--- src/rtl/mpmc11_rd_collect.sv ---
// mpmc11_rd_collect: tags DRAM read-data beats with their byte address and queues them for the port.
// Optional sticky protocol-error flag is built only when MPMC11_RDC_ERR_EN is defined.

module mpmc11_rd_collect #(
  parameter int WID        = 256,
  parameter int FIFO_DEPTH = 4
) (
  input  logic           clk,
  input  logic           rst,
  input  logic           start,
  input  logic [31:0]    addr_base,
  input  logic [5:0]     burst_len,
  input  logic           rd_valid,
  input  logic [WID-1:0] rd_data,
  input  logic           o_ready,
  output logic           o_valid,
  output logic [31:0]    o_addr,
  output logic [WID-1:0] o_data,
  output logic [5:0]     beat_cnt,
  output logic           busy,
  output logic           done,
  output logic           overflow,
  output logic           err
);

  localparam int INC_AMT = WID / 8;
  localparam int PTR_W   = (FIFO_DEPTH > 1) ? $clog2(FIFO_DEPTH) : 1;
  localparam int CNT_W   = PTR_W + 1;

  localparam logic [31:0]      ADDR_INC   = 32'(INC_AMT);
  localparam logic [31:0]      ALIGN_MASK = ~(ADDR_INC - 32'd1);
  localparam logic [CNT_W-1:0] FULL_CNT   = CNT_W'(FIFO_DEPTH);

  typedef enum logic [1:0] {
    S_IDLE,
    S_COLLECT,
    S_DRAIN,
    S_DONE
  } state_e;

  state_e state_q, state_d;

  logic [31:0] nxtAddr_q, nxtAddr_d;
  logic [5:0]  burstLen_q, burstLen_d;
  logic [5:0]  beatCnt_q, beatCnt_d;
  logic        overflow_q, overflow_d;

  logic [31:0]      addrMem [FIFO_DEPTH];
  logic [WID-1:0]   dataMem [FIFO_DEPTH];
  logic [PTR_W-1:0] wrPtr_q, wrPtr_d;
  logic [PTR_W-1:0] rdPtr_q, rdPtr_d;
  logic [CNT_W-1:0] count_q, count_d;
  logic [31:0]      lastAddr_q, lastAddr_d;
  logic [WID-1:0]   lastData_q, lastData_d;

  logic acceptStart;
  logic beatIn;
  logic lastBeat;
  logic fifoEmpty;
  logic fifoFull;
  logic push;
  logic pop;
  logic drop;

  assign acceptStart = (state_q == S_IDLE) && start;
  assign beatIn      = (state_q == S_COLLECT) && rd_valid;
  assign lastBeat    = beatIn && (beatCnt_q == burstLen_q);
  assign fifoEmpty   = (count_q == '0);
  assign fifoFull    = (count_q == FULL_CNT);
  assign pop         = !fifoEmpty && o_ready;
  // A full queue still accepts a beat when the head leaves in the same cycle.
  assign push        = beatIn && (!fifoFull || pop);
  assign drop        = beatIn && fifoFull && !pop;

  always_ff @(posedge clk) begin
    if (rst) begin
      state_q <= S_IDLE;
    end else begin
      state_q <= state_d;
    end
  end

  always_comb begin
    state_d = state_q;
    unique case (state_q)
      S_IDLE:    if (start) state_d = S_COLLECT;
      S_COLLECT: if (lastBeat) state_d = S_DRAIN;
      S_DRAIN:   if (fifoEmpty) state_d = S_DONE;
      S_DONE:    state_d = S_IDLE;
      default:   state_d = S_IDLE;
    endcase
  end

  always_comb begin
    busy = 1'b1;
    done = 1'b0;
    unique case (state_q)
      S_IDLE:  busy = 1'b0;
      S_DONE:  done = 1'b1;
      default: ;
    endcase
  end

  // The final beat leaves beat_cnt at burst_len, so a 64-beat burst never wraps the 6-bit count.
  always_comb begin
    nxtAddr_d  = nxtAddr_q;
    burstLen_d = burstLen_q;
    beatCnt_d  = beatCnt_q;
    overflow_d = overflow_q;
    if (acceptStart) begin
      nxtAddr_d  = addr_base & ALIGN_MASK;
      burstLen_d = burst_len;
      beatCnt_d  = 6'd0;
      overflow_d = 1'b0;
    end else if (beatIn) begin
      nxtAddr_d = nxtAddr_q + ADDR_INC;
      if (!lastBeat) beatCnt_d = beatCnt_q + 6'd1;
      if (drop) overflow_d = 1'b1;
    end
  end

  always_ff @(posedge clk) begin
    if (rst) begin
      nxtAddr_q  <= '0;
      burstLen_q <= '0;
      beatCnt_q  <= '0;
      overflow_q <= 1'b0;
    end else begin
      nxtAddr_q  <= nxtAddr_d;
      burstLen_q <= burstLen_d;
      beatCnt_q  <= beatCnt_d;
      overflow_q <= overflow_d;
    end
  end

  always_comb begin
    wrPtr_d    = push ? wrPtr_q + PTR_W'(1) : wrPtr_q;
    rdPtr_d    = pop ? rdPtr_q + PTR_W'(1) : rdPtr_q;
    lastAddr_d = pop ? addrMem[rdPtr_q] : lastAddr_q;
    lastData_d = pop ? dataMem[rdPtr_q] : lastData_q;
    unique case ({push, pop})
      2'b10:   count_d = count_q + CNT_W'(1);
      2'b01:   count_d = count_q - CNT_W'(1);
      default: count_d = count_q;
    endcase
  end

  always_ff @(posedge clk) begin
    if (rst) begin
      wrPtr_q    <= '0;
      rdPtr_q    <= '0;
      count_q    <= '0;
      lastAddr_q <= '0;
      lastData_q <= '0;
    end else begin
      wrPtr_q    <= wrPtr_d;
      rdPtr_q    <= rdPtr_d;
      count_q    <= count_d;
      lastAddr_q <= lastAddr_d;
      lastData_q <= lastData_d;
    end
  end

  always_ff @(posedge clk) begin
    if (push) begin
      addrMem[wrPtr_q] <= nxtAddr_q;
      dataMem[wrPtr_q] <= rd_data;
    end
  end

  // Once empty, the port keeps seeing the last beat it consumed.
  assign o_valid  = !fifoEmpty;
  assign o_addr   = fifoEmpty ? lastAddr_q : addrMem[rdPtr_q];
  assign o_data   = fifoEmpty ? lastData_q : dataMem[rdPtr_q];
  assign beat_cnt = beatCnt_q;
  assign overflow = overflow_q;

`ifdef MPMC11_RDC_ERR_EN
  logic errEvent;
  logic err_q, err_d;

  assign errEvent = (rd_valid && (state_q != S_COLLECT)) || (start && (state_q != S_IDLE));

  always_comb begin
    err_d = err_q;
    if (acceptStart) err_d = 1'b0;
    if (errEvent) err_d = 1'b1;
  end

  always_ff @(posedge clk) begin
    if (rst) begin
      err_q <= 1'b0;
    end else begin
      err_q <= err_d;
    end
  end

  assign err = err_q;
`else
  assign err = 1'b0;
`endif

endmodule
--- config.mk ---
export PLATFORM = asap7
export DESIGN_NAME = mpmc11_rd_collect
export DESIGN_NICKNAME = d
export VERILOG_FILES = /design/src/rtl/mpmc11_rd_collect.sv
export SDC_FILE = /design/constraint.sdc
export NUM_CORES = 2
export LEC_CHECK = 0
export BUFFER_PORTS_ARGS = -buffer_cell BUFx4_ASAP7_75t_R
export CORE_UTILIZATION = 36
export CORNER = BC
export DETAILED_ROUTE_END_ITERATION = 8
export GPL_TIMING_DRIVEN = 0
export PLACE_DENSITY_LB_ADDON = 0.1
export SLEW_MARGIN = 20
export SYNTH_ARGS = -nofsm -noshare
export SYNTH_HDL_FRONTEND = slang
export SYNTH_SLANG_ARGS = --single-unit
--- constraint.sdc ---
# times in ps, capacitances in fF
create_clock -name clk -period 209 [get_ports clk]
set_input_delay 10.45 -clock clk [delete_from_list [all_inputs] [get_ports clk]]
set_output_delay 10.45 -clock clk [all_outputs]
set_load 1 [all_outputs]
==> results.md <==
- DFFHQNx1_ASAP7_75t_R takes more of the synthesized area than any other cell.
- The endpoint class of the critical path is a primary output.
- The area of the mapped netlist is 971 µm².
- The standard cell core area is 2690 µm².
- The clock passes through at most 3 buffers.
- TritonCTS built the clock tree.
- The commonest non-fill, non-tap cell in the layout is BUFx2_ASAP7_75t_R.
- The number of global-route vias before repair is 71.8k.
- From bottom edge to top edge, the die measures 53.9 µm.
- Setup violations remaining at the end of the flow were counted as 1,665.
- The fraction of the yosys area taken by sequential cells is 44.0%.
- The first TritonRoute pass finished after 5 iterations.
- In this run the tool buffered the top-level ports with 586 buffer cells.
- The number of antenna diodes is 0.
- Derived from the worst setup path, the maximum achievable clock frequency is 3100 MHz.
- Summed over all cells, the static leakage comes to 849 nW.
- Traced cell by cell, the critical path runs through BUFx6f > BUFx6f > BUFx6f > NAND2x1 > OA211x2 > AO21x1 > OA21x2 > BUFx4.
- The amount of wire on M4 after detailed routing is 2280 µm.
- After layout, the worst path uses 155% of the clock period.
- The endpoint identified for the worst register-to-register timing path is dataMem[0][30].
- Entering global routing, the biggest net connects 24 pins.
- The M2 routed wirelength after detailed routing is 12,900 µm.
- The wire-length estimate of the detail-placed layout is 20,800 µm.
- The class of the tightest hold or removal check is in2reg.
- Max-cap violations in this run came to 0.
- The largest single stage delay on the critical path is 39 ps.
- The floorplan step set the die width to 53.9 µm.
- The worst-skew pair later-pin latency is 86 ps.
- By area the synthesized netlist is led by DFFHQNx1_ASAP7_75t_R (44%), AO21x1_ASAP7_75t_R (14%), NAND2x1_ASAP7_75t_R (8.7%).
- The worst setup path is launched from a register.
- The worst min-delay path endpoint is nxtAddr_q[14].
- In this run the critical register-to-register path is launched from count_q[1].
- The smallest clock period supported by the final layout is computed as 323 ps.
- After detailed routing, the average wire length per cell comes to 2.77 µm.
- The number of rows created at floorplan is 192.
- Data on the critical path is required at its endpoint by 199 ps.
- The tightest slew margin relative to the limit is 69.1%.
- At the pin with the least slew margin, the transition time is 99.0 ps.
- The most numerous cell type found on the critical path is BUFx6f_ASAP7_75t_R.
- In the layout the commonest cells are BUFx2_ASAP7_75t_R (2,230), AO21x1_ASAP7_75t_R (1,587), DFFHQNx1_ASAP7_75t_R (1,463).
- For this design the top-level I/O count stands at 598.
- The via density per instance is 7.20.
- In this run the worst path has a maximum fanout of 12.
- Synthesis produced 7,761 cells.
- The critical path class is reg2out.
- Of the post-synthesis cell area, the dominant cell type holds 44.0%.
- The run finished, with violations left.
- The global placement routability congestion is 0.568.
- The number of hold violations in the final report is 0.
- Setup repair after global routing could not meet its margin everywhere.
- The peak ir drop on the vdd network is 0.0132 V.
- Clock tree synthesis selected as its root buffer the cell BUFx16f_ASAP7_75t_R.
- Buffers inserted during clock tree synthesis total 82.
- The data arrival at the endpoint of the critical path is 313 ps.
- Detailed routing placed a total of 14,500 µm of wire on M3.
- The count of nets left with antenna violations once routing finished came out at 0.
- The checks that failed: setup timing.
- The number of different library cells used by synthesis comes to 35.
- Of the cells placed in the final design, the portion with a size suffix greater than 1 is 46.5%.
- Final hold analysis gives a worst-case slack of 7.64 ps.
- For this run the aggregate overflow at the end of global routing stands at 0.
- The largest delay contributor family on the critical path is buffers and inverters.
- The remaining design rule violation count is 0.
- The number of max-slew violations in the final report is 0.
- The cell count of the worst hold path is 7.
- The slowest stage of the critical path belongs to the cell DFFHQNx1_ASAP7_75t_R.
- In this run the register-to-register setup slack is -74 ps.
- Counting every sink on the clock net gives 1,466.
- Together, buffers and inverters on the worst path number 4.
- The total wirelength of the detailed-routed design is 30,300 µm.
- The clock arrives with 9.81 ps of skew.
- The clock tree synthesis step divided the H-tree into 3 levels.
- The layout has 14.2k filler cells.
- The wire length of the first global-routing pass is 43,600 µm.
- Global routing used 12.1% of the available tracks across all layers.
- The count of warnings emitted by yosys is 1.
- The initial DRC count is 1,542.
- The origin of the worst min-delay path is addr_base[14].
- Counting flops with an async set or reset pin after synthesis yields a share of 0%.
- In this run the power density over the cells is 30,900 nW/µm².
- The die area is 2910 µm².
- At the end of the flow, the number of nets in the layout was 10.6k.
- The number of cells on the worst reg-to-reg path is 8.
- The dominant register cell in the synthesized netlist is DFFHQNx1_ASAP7_75t_R.
- The initial standard-cell utilization of the core is 36.1%.
- Dividing the synthesized area by the synthesized cell count gives 0.125 µm².
- After clock tree synthesis, the clock-pin slew on the worst setup and hold paths is 15 ps.
- The total via count in the routed design is 78.9k.
- The total chip power is 38.5 mW.
- The synthesized design contains 1,466 register bits.
- The area growth from synthesis to layout is 28.2%.
- Once routing completed, OpenROAD measured the worst setup slack at -114 ps.
[worst max path at each step]
stage | startpoint | endpoint | slack, ps | cells past startpoint
2_1_floorplan | nxtAddr_q[6] | nxtAddr_q[29] | -0.5 | 6
3_3_place_gp | register | o_data[89] | -91 | 9
3_5_place_dp | register | o_data[89] | -92 | 9
4_1_cts | register | o_data[94] | -127 | 10
5_1_grt | register | o_data[119] | -132 | 10
6_report | register | o_data[212] | -114 | 8
[flip-flops by register name (all words and copies together), names as in the netlist, named ones only]
name,cells
beat_cnt,6
addrMem,108
nxtAddr_q,27
wrPtr_q,2
overflow,1
dataMem,1024
state_q,2
count_q,3
burstLen_q,6
lastAddr_q,27
lastData_q,256
rdPtr_q,2
[repair_timing]
item | CTS | global route
hold endpoints to repair | 1073 | 4
gates resized for setup | 320 | 134
pin swaps | 1 | 10
cloned | 11 | 8
setup endpoints to repair | 1704 | 1718
setup buffers | 11 | 11
hold buffers | 1821 | 4
[cell type report]
class	count	area, µm²	area share (%)
multi-input combinational	5045	469	37.7
sequential	1466	428	34.3
timing repair buffer	2452	199	16.0
buffer	634	57.6	4.63
clock buffer	136	45.2	3.63
inverter	614	26.9	2.16
tap	578	16.9	1.35
clock inverter	14	2.27	0.183
tie	6	0.262	0.0211
[worst register-to-register path, stage by stage (launching register included)]
cell,delay [ps]
DFFHQNx2_ASAP7_75t_R,43
BUFx3_ASAP7_75t_R,19
INVx1_ASAP7_75t_R,9
OR4x1_ASAP7_75t_R,38
AND4x1_ASAP7_75t_R,34
BUFx2_ASAP7_75t_R,40
BUFx2_ASAP7_75t_R,51
AND2x2_ASAP7_75t_R,25
AO21x1_ASAP7_75t_R,15
[report_power, final]
| part | total (mW) | switching, mW | internal, mW |
|---|---|---|---|
| clock | 10.5 | 4.09 | 6.45 |
| combinational | 11.2 | 4.62 | 6.59 |
| sequential | 16.7 | 1.70 | 15.0 |
| total | 38.5 | 10.4 | 28.1 |
[cells in the mapped netlist, types with 9 or more instances]
cell type             number
INVx1_ASAP7_75t_R        613
BUFx3_ASAP7_75t_R         63
NAND2x1_ASAP7_75t_R      963
AND4x1_ASAP7_75t_R         9
OA21x2_ASAP7_75t_R       400
AND2x2_ASAP7_75t_R       540
BUFx2_ASAP7_75t_R        544
NOR2x1_ASAP7_75t_R       805
BUFx6f_ASAP7_75t_R        15
OAI21x1_ASAP7_75t_R        9
OR4x1_ASAP7_75t_R         20
OR3x1_ASAP7_75t_R         19
BUFx4f_ASAP7_75t_R        13
AND3x1_ASAP7_75t_R        16
DFFHQNx1_ASAP7_75t_R    1466
AO21x1_ASAP7_75t_R      1607
OA211x2_ASAP7_75t_R      578
AOI21x1_ASAP7_75t_R       17
AO32x1_ASAP7_75t_R        21
AO22x1_ASAP7_75t_R        13
[stage by stage]
| stage | cell area [µm²] | instances | setup slack (ps) | TNS [ps] | util, % |
|---|---|---|---|---|---|
| after detailed placement | 1050 | 8930 | -91.7 | -91471 | 39.0 |
| after global placement | 1050 | 8930 | -91.0 | -90116 | 39.0 |
| after global routing | 1240 | 10900 | -132 | -117339 | 46.3 |
| after floorplan | 971 | 7766 | -0.523 | -0.523 | - |
| final | 1240 | 10900 | -114 | -97223 | 46.3 |
| after CTS | 1240 | 10900 | -127 | -100018 | 46.0 |
[cells by family after synthesis]
kind of cell | after synthesis | share of synthesized area [%]
xor gates and xnor gates | 10 | 0.167
AOI/OAI and AO/OA | 2647 | 26.4
other | 1 | 0.00450
DFF | 1466 | 44.0
buffers and inverters | 1249 | 7.80
and+or+nand+nor | 2388 | 21.6
[metal layers]
layer,GRT usage (%),share of wire [%]
M7,0,0
M6,0,0
M5,1.66,2.2
M4,2.52,7.5
M3,24.6,48
M2,29.9,43
(Power assumes the default switching activity.)
